<file path="src/rtl/mdr_sequencer_if.sv">
// Handshake and control bundle between the operation selector/datapath
// and the MULT/DIV/ROOT sequencer.
interface mdr_sequencer_if #(
    parameter int DW = 16
);
    localparam int IW = $clog2(DW);

    logic          i_start;
    logic [3:0]    i_op;
    logic          i_div_zero;
    logic          o_ready;
    logic          o_busy;
    logic          o_load;
    logic          o_shift_en;
    logic [3:0]    o_unit_sel;
    logic [IW-1:0] o_iter;
    logic          o_done;
    logic          o_error;

    modport master (
        output i_start, i_op, i_div_zero,
        input  o_ready, o_busy, o_load, o_shift_en, o_unit_sel, o_iter, o_done, o_error
    );

    modport slave (
        input  i_start, i_op, i_div_zero,
        output o_ready, o_busy, o_load, o_shift_en, o_unit_sel, o_iter, o_done, o_error
    );
endinterface

</file>
<file path="src/rtl/mdr_sequencer.sv">
// Control sequencer for an iterative multiply / divide / square-root datapath.
// Accepts a one-hot operation in IDLE, strobes the operand load, runs the
// selected unit for its iteration count and finishes with a done pulse.
// Illegal operations and division by zero skip straight to an error done.
module mdr_sequencer #(
    parameter int DW = 16
) (
    input  logic            i_clk,
    input  logic            i_rst_n,
    mdr_sequencer_if.slave  bus
);
    localparam int IW = $clog2(DW);

    localparam logic [1:0] S_IDLE = 2'd0;
    localparam logic [1:0] S_LOAD = 2'd1;
    localparam logic [1:0] S_RUN  = 2'd2;
    localparam logic [1:0] S_DONE = 2'd3;

    localparam logic [3:0] OP_MULT = 4'b0001;
    localparam logic [3:0] OP_DIV  = 4'b0010;
    localparam logic [3:0] OP_ROOT = 4'b0100;
    localparam logic [3:0] OP_NON  = 4'b1000;

    if (DW < 4 || (DW % 2) != 0) begin : g_bad_dw
        $error("mdr_sequencer: DW must be even and >= 4");
    end

    logic [1:0]    state;
    logic [3:0]    unit_sel;
    logic [IW-1:0] iter;
    logic          err_flag;
    logic [IW-1:0] last_iter;

    // Final iteration index of the accepted unit; ROOT needs half the passes.
    always_comb begin
        last_iter = IW'(DW - 1);
        if (unit_sel == OP_ROOT) begin
            last_iter = IW'(DW / 2 - 1);
        end
    end

    // Sequencer state, captured operation, iteration counter and error flag.
    always_ff @(posedge i_clk) begin
        if (!i_rst_n) begin
            state    <= S_IDLE;
            unit_sel <= 4'b0000;
            iter     <= '0;
            err_flag <= 1'b0;
        end else begin
            case (state)
                S_IDLE: begin
                    if (bus.i_start) begin
                        if (!$onehot(bus.i_op)) begin
                            state    <= S_DONE;
                            unit_sel <= 4'b0000;
                            err_flag <= 1'b1;
                        end else if (bus.i_op == OP_DIV && bus.i_div_zero) begin
                            state    <= S_DONE;
                            unit_sel <= OP_DIV;
                            err_flag <= 1'b1;
                        end else begin
                            state    <= S_LOAD;
                            unit_sel <= bus.i_op;
                        end
                    end
                end
                S_LOAD: begin
                    iter  <= '0;
                    state <= (unit_sel == OP_NON) ? S_DONE : S_RUN;
                end
                S_RUN: begin
                    // Counter returns to zero on exit so o_iter reads 0 outside RUN.
                    if (iter == last_iter) begin
                        iter  <= '0;
                        state <= S_DONE;
                    end else begin
                        iter <= iter + 1'b1;
                    end
                end
                S_DONE: begin
                    state    <= S_IDLE;
                    err_flag <= 1'b0;
                end
                default: begin
                    state <= S_IDLE;
                end
            endcase
        end
    end

    // Status and strobes decode directly from the state; only one state is
    // active at a time, which keeps load/shift/done mutually exclusive.
    always_comb begin
        bus.o_ready    = (state == S_IDLE);
        bus.o_busy     = (state == S_LOAD) || (state == S_RUN);
        bus.o_load     = (state == S_LOAD);
        bus.o_shift_en = (state == S_RUN);
        bus.o_done     = (state == S_DONE);
        bus.o_error    = (state == S_DONE) && err_flag;
        bus.o_unit_sel = unit_sel;
        bus.o_iter     = iter;
    end

    // OP_MULT is listed for completeness of the opcode map.
    logic unused_op;
    assign unused_op = ^OP_MULT;

endmodule

</file>
<file path="src/flat_wrapper.sv">
// flat-port wrapper written by rule: the top's interface ports become plain ports
module mdr_sequencer_flat 
#(
    parameter int DW = 16
)
  (i_clk, i_rst_n, bus_i_start, bus_i_op, bus_i_div_zero, bus_o_ready, bus_o_busy, bus_o_load, bus_o_shift_en, bus_o_unit_sel, bus_o_iter, bus_o_done, bus_o_error);
  mdr_sequencer_if #(.DW(DW)) bus_i ();
  input  logic i_clk;
  input  logic i_rst_n;
  input wire logic [$bits(bus_i.i_start)-1:0] bus_i_start;
  input wire logic [$bits(bus_i.i_op)-1:0] bus_i_op;
  input wire logic [$bits(bus_i.i_div_zero)-1:0] bus_i_div_zero;
  output wire logic [$bits(bus_i.o_ready)-1:0] bus_o_ready;
  output wire logic [$bits(bus_i.o_busy)-1:0] bus_o_busy;
  output wire logic [$bits(bus_i.o_load)-1:0] bus_o_load;
  output wire logic [$bits(bus_i.o_shift_en)-1:0] bus_o_shift_en;
  output wire logic [$bits(bus_i.o_unit_sel)-1:0] bus_o_unit_sel;
  output wire logic [$bits(bus_i.o_iter)-1:0] bus_o_iter;
  output wire logic [$bits(bus_i.o_done)-1:0] bus_o_done;
  output wire logic [$bits(bus_i.o_error)-1:0] bus_o_error;
  assign bus_i.i_start = bus_i_start;
  assign bus_i.i_op = bus_i_op;
  assign bus_i.i_div_zero = bus_i_div_zero;
  assign bus_o_ready = bus_i.o_ready;
  assign bus_o_busy = bus_i.o_busy;
  assign bus_o_load = bus_i.o_load;
  assign bus_o_shift_en = bus_i.o_shift_en;
  assign bus_o_unit_sel = bus_i.o_unit_sel;
  assign bus_o_iter = bus_i.o_iter;
  assign bus_o_done = bus_i.o_done;
  assign bus_o_error = bus_i.o_error;
  mdr_sequencer #(.DW(DW)) u_core (.i_clk(i_clk), .i_rst_n(i_rst_n), .bus(bus_i));
endmodule
</file>
<file path="config.mk">
export PLATFORM = ihp-sg13g2
export DESIGN_NAME = mdr_sequencer_flat
export DESIGN_NICKNAME = d
export VERILOG_FILES = /design/src/rtl/mdr_sequencer_if.sv /design/src/rtl/mdr_sequencer.sv /design/src/flat_wrapper.sv
export SDC_FILE = /design/constraint.sdc
export NUM_CORES = 1
export LEC_CHECK = 0
export ABC_AREA = 1
export BUFFER_PORTS_ARGS = -buffer_cell sg13g2_buf_2
export CAP_MARGIN = 20
export CORE_AREA = 20 20 83 86
export DETAILED_ROUTE_END_ITERATION = 10
export DIE_AREA = 0 0 103 106
export PLACE_DENSITY = 0.58
export SLEW_MARGIN = 20
export SYNTH_ARGS = -nofsm -noshare
export SYNTH_HDL_FRONTEND = slang
export SYNTH_SLANG_ARGS = --single-unit
</file>
<file path="constraint.sdc">
create_clock -name i_clk -period 0.9 [get_ports i_clk]
set_clock_uncertainty 0.15 [all_clocks]
set_input_delay 0.27 -clock i_clk [delete_from_list [all_inputs] [get_ports i_clk]]
set_output_delay 0.27 -clock i_clk [all_outputs]
set_load 0.02 [all_outputs]
</file>
# Word-level counts from Yosys, hierarchy flattened
# Cells that the tools add are included.
dict set report classes {
  muxes 15
  order_cmp 0
  n_addsub 4
  bitwise 0
  div 0
  mul 0
  reduce_logical 9
  n_shift 0
  eq_ne 11
}
# cell n
set ops {}
lappend ops {{$mux 4} 4}
lappend ops {{$mux 2} 4}
lappend ops {{$pmux 2 s4} 1}
lappend ops {{$pmux 4 s2} 1}
lappend ops {{$add 1x1->2} 2}
lappend ops {{$add 4x1->4 const B} 1}
lappend ops {{$eq 2x2->1 const B} 2}
lappend ops {{$eq 4x2->1 const B} 1}
lappend ops {{$eq 4x3->1 const B} 1}
lappend ops {{$eq 4x4->1} 1}
lappend ops {{$eq 4x4->1 const B} 1}
lappend ops {{$mux 1} 4}
lappend ops {{$reduce_and 2->1} 2}
lappend ops {{$reduce_bool 2->1} 2}
lappend ops {{$add 3x3->3} 1}
lappend ops {{$eq 3x1->1 const B} 1}
lappend ops {{$ne 3x3->1 const B} 1}
lappend ops {{$reduce_and 3->1} 1}
lappend ops {{$eq 2x1->1 const B} 1}
lappend ops {{$logic_and 1x1->1} 2}
lappend ops {{$logic_not 2->1} 1}
lappend ops {{$ne 2x1->1 const B} 1}
lappend ops {{$ne 2x2->1 const B} 1}
lappend ops {{$pmux 1 s2} 1}
lappend ops {{$logic_or 1x1->1} 1}
dict set report word_totals {
  latch_bits 0
  register_bits 11
  mem_count 0
  word_cells 43
  mem_bits_ro 0
  out_inout_bits 14
  mem_bits_rw 0
  inputBits 8
}

# Longest topological paths before layout
# Gate-level depths: netlist of the first run.
dict set report depth {
  depth_word 6
  depth_mapped 9
}

# Worst setup path before layout of the first run
# OpenSTA, ideal clock, no wires.
dict set report synth_path {
  kind {reg-to-output}
  startpoint {reg u_core.state[1]}
  endpoint {out bus_o_busy}
  path_stages_with_launch 4
  path_slack_ps -110
  arrival_ps 590
  path_cell_list {dfrbpq_1 nor2_2 nand2b_1 inv_1}
}
dict set report synth_between {
  elab_chain_cells 2
}
# item line_no
set synth_lines {}
lappend synth_lines {{from (decl)} mdr_sequencer.sv:28} ;# logic [1:0] state;
lappend synth_lines {{from (signal assigned)} mdr_sequencer.sv:69} ;# state <= (unit_sel == OP_NON) ? S_DONE : S_RUN;
lappend synth_lines {{$eq 2x1->1 / $eq 2x2->1 (equally long branches)} mdr_sequencer.sv:95} ;# bus.o_busy = (state == S_LOAD) || (state == S_RUN);
lappend synth_lines {{$logic_or 1x1->1 (*)} mdr_sequencer.sv:95}
lappend synth_lines {{to (decl)} flat_wrapper.sv:14} ;# output wire logic [$bits(bus_i.o_busy)-1:0] bus_o_busy;
# Mark *: on every way between the ends. The rest lies on a longest branch, timed or not.

# Worst setup path in the final report of the first run
dict set report layout_path {
  startpoint {reg u_core.state[0]}
  endpoint {out bus_o_shift_en}
}
dict set report layout_between {
  elab_chain_cells 1
}
# item line_no
set layout_lines {}
lappend layout_lines {{$eq 2x2->1} mdr_sequencer.sv:97} ;# bus.o_shift_en = (state == S_RUN);
lappend layout_lines {{to (decl)} flat_wrapper.sv:16} ;# output wire logic [$bits(bus_i.o_shift_en)-1:0] bus_o_shift_en;
# Every way passes these cells.

==> results of run 1 <==
==> through the flow <==
| step | total power, mW | utilization [%] | TNS (ns) | instance area (µm²) |
|---|---|---|---|---|
| 2_1_floorplan | 0.977 | - | -0.208 | 1300 |
| 5_1_grt | 1.67 | 60.2 | -3.74 | 2270 |
| 3_5_place_dp | 1.16 | 45.7 | -1.18 | 1720 |
| 4_1_cts | 1.49 | 55.7 | -2.31 | 2100 |
| 6_report | 1.59 | 60.2 | -2.26 | 2270 |
| 3_3_place_gp | 1.15 | 45.7 | -0.940 | 1720 |
==> layout by cell type, fill, tap and decap left out <==
master,n
nand3_1,5
buf_16,2
dfrbpq_2,8
o21ai_1,5
nor2_2,8
nor4_2,1
inv_1,10
nand2b_1,2
dfrbpq_1,3
a21oi_2,1
buf_1,33
buf_8,17
tiehi,11
inv_4,1
and2_1,1
a22oi_1,2
buf_2,20
inv_2,4
nor2b_1,6
nand2_1,6
a221oi_1,1
nand2_2,9
nor3_1,2
a21oi_1,5
xnor2_1,2
nor2_1,9
==> power breakdown <==
part	internal (mW)	total (mW)	switching, mW
combinational	0.366	0.646	0.280
sequential	0.734	0.763	0.0295
clock	0.0702	0.177	0.106
==> cell usage after synthesis (all sizes together) <==
library cell / n
and2: 1
nor2b: 6
xnor2: 2
nand2: 15
nor4: 1
o21ai: 5
tiehi: 1
dfrbpq: 11
inv: 14
nor2: 17
a21oi: 6
nand3: 5
a22oi: 2
nand2b: 2
nor3: 2
a221oi: 1
==> how the worst min path moves through the flow <==
stage	start	endpoint	slack [ns]
2_1_floorplan	u_core.bus.o_iter[0]	u_core.bus.o_iter[0]	0.16
3_3_place_gp	u_core.err_flag	u_core.err_flag	0.21
3_5_place_dp	u_core.bus.o_iter[2]	u_core.bus.o_iter[2]	0.22
4_1_cts	i_rst_n	u_core.bus.o_unit_sel[3]	0.21
5_1_grt	i_rst_n	u_core.bus.o_unit_sel[2]	0.21
6_report	bus_i_op[0]	u_core.bus.o_unit_sel[0]	0.22
==> cells by family after synthesis <==
family / count (synthesis) / synth area share [%]
AO/OA/AOI/OAI: 14 / 11.2
XOR/XNOR: 2 / 2.38
buffers and inverters: 14 / 7.00
AND/OR/NAND/NOR: 49 / 34.6
other: 1 / 0.596
flip-flops: 11 / 44.3
==> state kept, by name, summed over array words and instances, names as in the netlist <==
register / flops
u_core.bus.o_iter: 4
u_core.bus.o_unit_sel: 4
u_core.state: 2
u_core.err_flag: 1
==> area by class of cell <==
cell class,instances,area [µm²]
Fill cell,219,1500
Timing Repair Buffer,69,885
Multi-Input combinational cell,65,631
Sequential cell,11,553
Inverter,14,88.9
Tie cell,11,79.8
Clock buffer,3,27.2
Clock inverter,1,5.44
==> worst max-delay path, cell delays in order (launching register included) <==
cell and delay [ns]:
dfrbpq_2 0.22, inv_2 0.04, nand2_2 0.06, inv_2 0.05, buf_2 0.08, buf_8 0.07
==> timing repair <==
action / 4_1_cts / 5_1_grt
setup buffers: 12 / 6
hold endpoints to repair: 0 / 0
pin swaps: 4 / 5
gates resized for setup: 33 / 17
hold buffers: 0 / 0
endpoints found under the setup margin: 24 / 24
==> per-layer routing <==
metal	GRT usage (%)	vias to the layer above	wire [µm]
Metal5	0	-	0
Metal1	-	454	-
Metal2	10.5	327	1820
Metal4	0	0	67
Metal3	6.09	14	1240
==> impl_metrics.json, run 1 <==
{
  "wl_mm": 3.13,
  "synth.avg_cell_area_um2": 13.4,
  "max_freq_mhz": 908,
  "ys_seq_elements": 11,
  "grt_overflow": 0,
  "rr_endpoint": "u_core.err_flag",
  "critPathKind": "flop to output pin",
  "drive_above_1_share_pct": 40.8,
  "synthesis.area_mm2": 0.00122,
  "start_util_pct": 32.3,
  "cp-startpoint": "u_core.state[0]",
  "final_nets": 183,
  "coreArea_mm2": 0.00377,
  "synth_top_area_cell": "dfrbpq_1",
  "regToRegSetupSlack_ns": -0.15,
  "holdPathStages": 4,
  "worst_slack_ns": -0.201,
  "cts_tree": "built",
  "die_w_um": 103,
  "drcViolationCount": 0,
  "diodes": 0,
  "placedCellCount": 154,
  "hold-worst-slack_ns": 0.221,
  "place_congestion": 0.507,
  "vias_per_cell": 4.57,
  "p_leak_nw": 113,
  "irDropWorstVdd_v": 0.00815,
  "synth_cells": 91,
  "dr_total_vias": 795,
  "drv_fanout": 0,
  "end_kind": "output pin",
  "io_buffer_count": 21,
  "first_pass_iters": 4,
  "cts.reportedPaths.clkPinSlew_ns": 0.07,
  "antenna_found_initial": 0,
  "cts.sinks": 11,
  "layoutNonFillerInstCount": 174,
  "place_ws_ns": -0.218,
  "grt_pass1_wl_mm": 4.80,
  "yosysSeqAreaShare_pct": 44.3,
  "min_period_ns": 1.10,
  "crit_path_start_kind": "flop",
  "maxCapViolCount": 0,
  "crit_path_end": "bus_o_shift_en",
  "dieArea_mm2": 0.0109,
  "worst_slew_pin_slew_ns": 0.228,
  "critPathRequiredTime_ns": 0.48,
  "cts_buffers": 3,
  "clockBufferDepth": 2,
  "status": "finished with violations",
  "synth_top_area_share_pct": 44.3,
  "hpwl_mm": 2.26,
  "taps": 0,
  "final-hold-violation-count": 0,
  "row_count": 16,
  "drv_slew": 0,
  "grt_max_degree": 9,
  "wire_per_inst_um": 18.0,
  "pin_count": 22,
  "failed_checks": "negative setup slack",
  "grt_usage_pct": 3.99,
  "area_growth_pct": 86.6,
  "clock_latency_ns": 0.16,
  "holdCritPathClass": "input pin to flop",
  "synth_cell_types": 20,
  "grt_setup_unrepaired": "yes",
  "drt_iter0_markers": 51,
  "cp_max_fo": 3,
  "r2r_cells": 8,
  "finalCritPeriodShare_pct": 122,
  "worstReg2RegStart": "u_core.state[0]",
  "p_per_area_mw_per_mm2": 698,
  "die_y_um": 106,
  "h-tree-depth": 1,
  "synth_area_leaders": "dfrbpq_1, nor2_1, nand2_1",
  "cts_root_buffer": "buf_2",
  "synth-warning-count": 1,
  "cp.arrival_ns": 0.68,
  "ant_nets": 0,
  "setup_viol": 25,
  "first_global_vias": 785,
  "relSlewSlack_pct": 90.9
}
(Power assumes the default switching activity.)
==> run 2: changes to the inputs <==
--- a/config.mk
+++ b/config.mk
@@ -11,7 +11,6 @@
 export CORE_AREA = 20 20 83 86
 export DETAILED_ROUTE_END_ITERATION = 10
 export DIE_AREA = 0 0 103 106
-export PLACE_DENSITY = 0.58
 export SLEW_MARGIN = 20
 export SYNTH_ARGS = -nofsm -noshare
 export SYNTH_HDL_FRONTEND = slang
==> impl_metrics.json, run 2 (synthesis gave the netlist of run 1 again) <==
{
  "pwr-share-comb_pct": 41.8,
  "coreArea_mm2": 0.00377,
  "pin_count": 22,
  "first_pass_iters": 4,
  "min_from": "i_rst_n",
  "worst_slew_pin_slew_ns": 0.220,
  "failed_checks": "negative setup slack",
  "holdPathEnd": "u_core.bus.o_iter[0]",
  "worstReg2RegStart": "u_core.state[1]",
  "dieArea_mm2": 0.0109,
  "drcViolationCount": 0,
  "finalCritPeriodShare_pct": 123,
  "pwr-share-clk_pct": 10.9,
  "drive_above_1_share_pct": 40.7,
  "critPathRequiredTime_ns": 0.48,
  "place_ws_ns": -0.192,
  "cts_tree": "built",
  "holdPathStages": 3,
  "die_y_um": 106,
  "die_w_um": 103,
  "cts.sinks": 11,
  "clock_latency_ns": 0.17,
  "internal_power_mw": 1.19,
  "cp_max_fo": 3,
  "min_period_ns": 1.11,
  "grt_overflow": 0,
  "status": "finished with violations",
  "final_util_pct": 62.0,
  "antenna_found_initial": 0,
  "ant_nets": 0,
  "holdCritPathClass": "input pin to flop",
  "rr_endpoint": "u_core.bus.o_iter[3]",
  "grt_max_degree": 9,
  "regToRegSetupSlack_ns": -0.15,
  "diodes": 0,
  "cts_buffers": 3,
  "drv_fanout": 0,
  "maxCapViolCount": 0,
  "postCtsHoldBufs": 0,
  "cts.reportedPaths.clkPinSlew_ns": 0.06,
  "final-hold-violation-count": 0,
  "final_common_cell": "buf_1",
  "cp.arrival_ns": 0.69,
  "grt_usage_pct": 4.26,
  "cts_root_buffer": "buf_2",
  "critPathKind": "flop to output pin",
  "dr_total_vias": 814,
  "hpwl_mm": 2.22,
  "final_cell_mix": "buf_1, buf_2, buf_8",
  "grt_pass1_wl_mm": 5.07,
  "wl_mm": 3.14,
  "hold-worst-slack_ns": 0.132,
  "max_freq_mhz": 901,
  "final_nets": 191,
  "relSlewSlack_pct": 91.2,
  "crit_path_start_kind": "flop",
  "swShare_pct": 26.2,
  "seq_power_share_pct": 47.3,
  "setup_viol": 24,
  "h-tree-depth": 1,
  "start_util_pct": 32.3,
  "p_switching_mw": 0.421,
  "r2r_cells": 9,
  "p_leak_nw": 109,
  "area_growth_pct": 92.3,
  "clockBufferDepth": 2,
  "irDropWorstVdd_v": 0.00760,
  "worst_slack_ns": -0.210,
  "row_count": 16,
  "taps": 0,
  "end_kind": "output pin",
  "fillCellCount": 218,
  "place_congestion": 0.546,
  "io_buffer_count": 21,
  "wire_per_inst_um": 17.3,
  "vias_per_cell": 4.47,
  "grt_setup_unrepaired": "yes",
  "drt_iter0_markers": 33,
  "p_per_area_mw_per_mm2": 687,
  "first_global_vias": 854,
  "drv_slew": 0
}
run 2: cell types whose count changed in the layout (fill, tap and decap cells not counted), sizes merged:
cell / delta
buf: +8
run 2: through the flow:
step	cell area [µm²]	std cells	power, mW	TNS (ns)
global placement	1730	155	1.16	-0.860
CTS	2170	177	1.53	-2.64
global route	2340	182	1.70	-3.99
detailed placement	1730	155	1.17	-1.05
finish	2340	182	1.61	-2.50
floorplan	1300	101	0.977	-0.208
run 2: what timing repair did:
item | CTS | global route
setup endpoints to repair | 24 | 25
resized for setup | 37 | 13
setup buffers | 20 | 6
pin swaps | 15 | 5
run 2: metal layers:
layer   part of all wire, %  GRT usage (%)  wire length [µm]
Metal5                    0              0                 0
Metal2                   58           11.6              1840
Metal3                   40           6.25              1260
Metal4                  1.5              0                46
run 2: critical path: stages (launching register included):
cell	delay, ns
dfrbpq_2	0.21
nor2_2	0.09
nand2b_1	0.10
inv_2	0.04
buf_8	0.08
run 2: power by group through the flow:
stage               sequential [mW]  clock, mW  combinational, mW
CTS                           0.753      0.184              0.594
global route                  0.764      0.202              0.731
global placement              0.763          0              0.396
detailed placement            0.763          0              0.402
finish                        0.760      0.176              0.672
floorplan                     0.788          0              0.188
run 2: worst max path at each step:
| stage | endpoint | cells past startpoint | startpoint | slack [ns] |
|---|---|---|---|---|
| final | bus_o_busy | 4 | u_core.state[0] | -0.21 |
| after global routing | bus_o_busy | 4 | u_core.state[0] | -0.27 |
| after CTS | bus_o_busy | 4 | u_core.state[0] | -0.22 |
| after detailed placement | u_core.err_flag | 9 | bus_i_op[0] | -0.19 |
| after global placement | u_core.state[1] | 9 | bus_i_op[0] | -0.16 |
| after floorplan | bus_o_busy | 3 | u_core.state[1] | -0.07 |
run 2: area by class of cell:
type	count	area, µm²	share of cell area (%)
multi-input combinational	65	653	27.9
clock buffer	3	27.2	1.16
tie	11	79.8	3.41
inverter	14	88.9	3.80
timing repair buffer	77	934	39.9
clock inverter	1	5.44	0.233
sequential	11	552	23.6
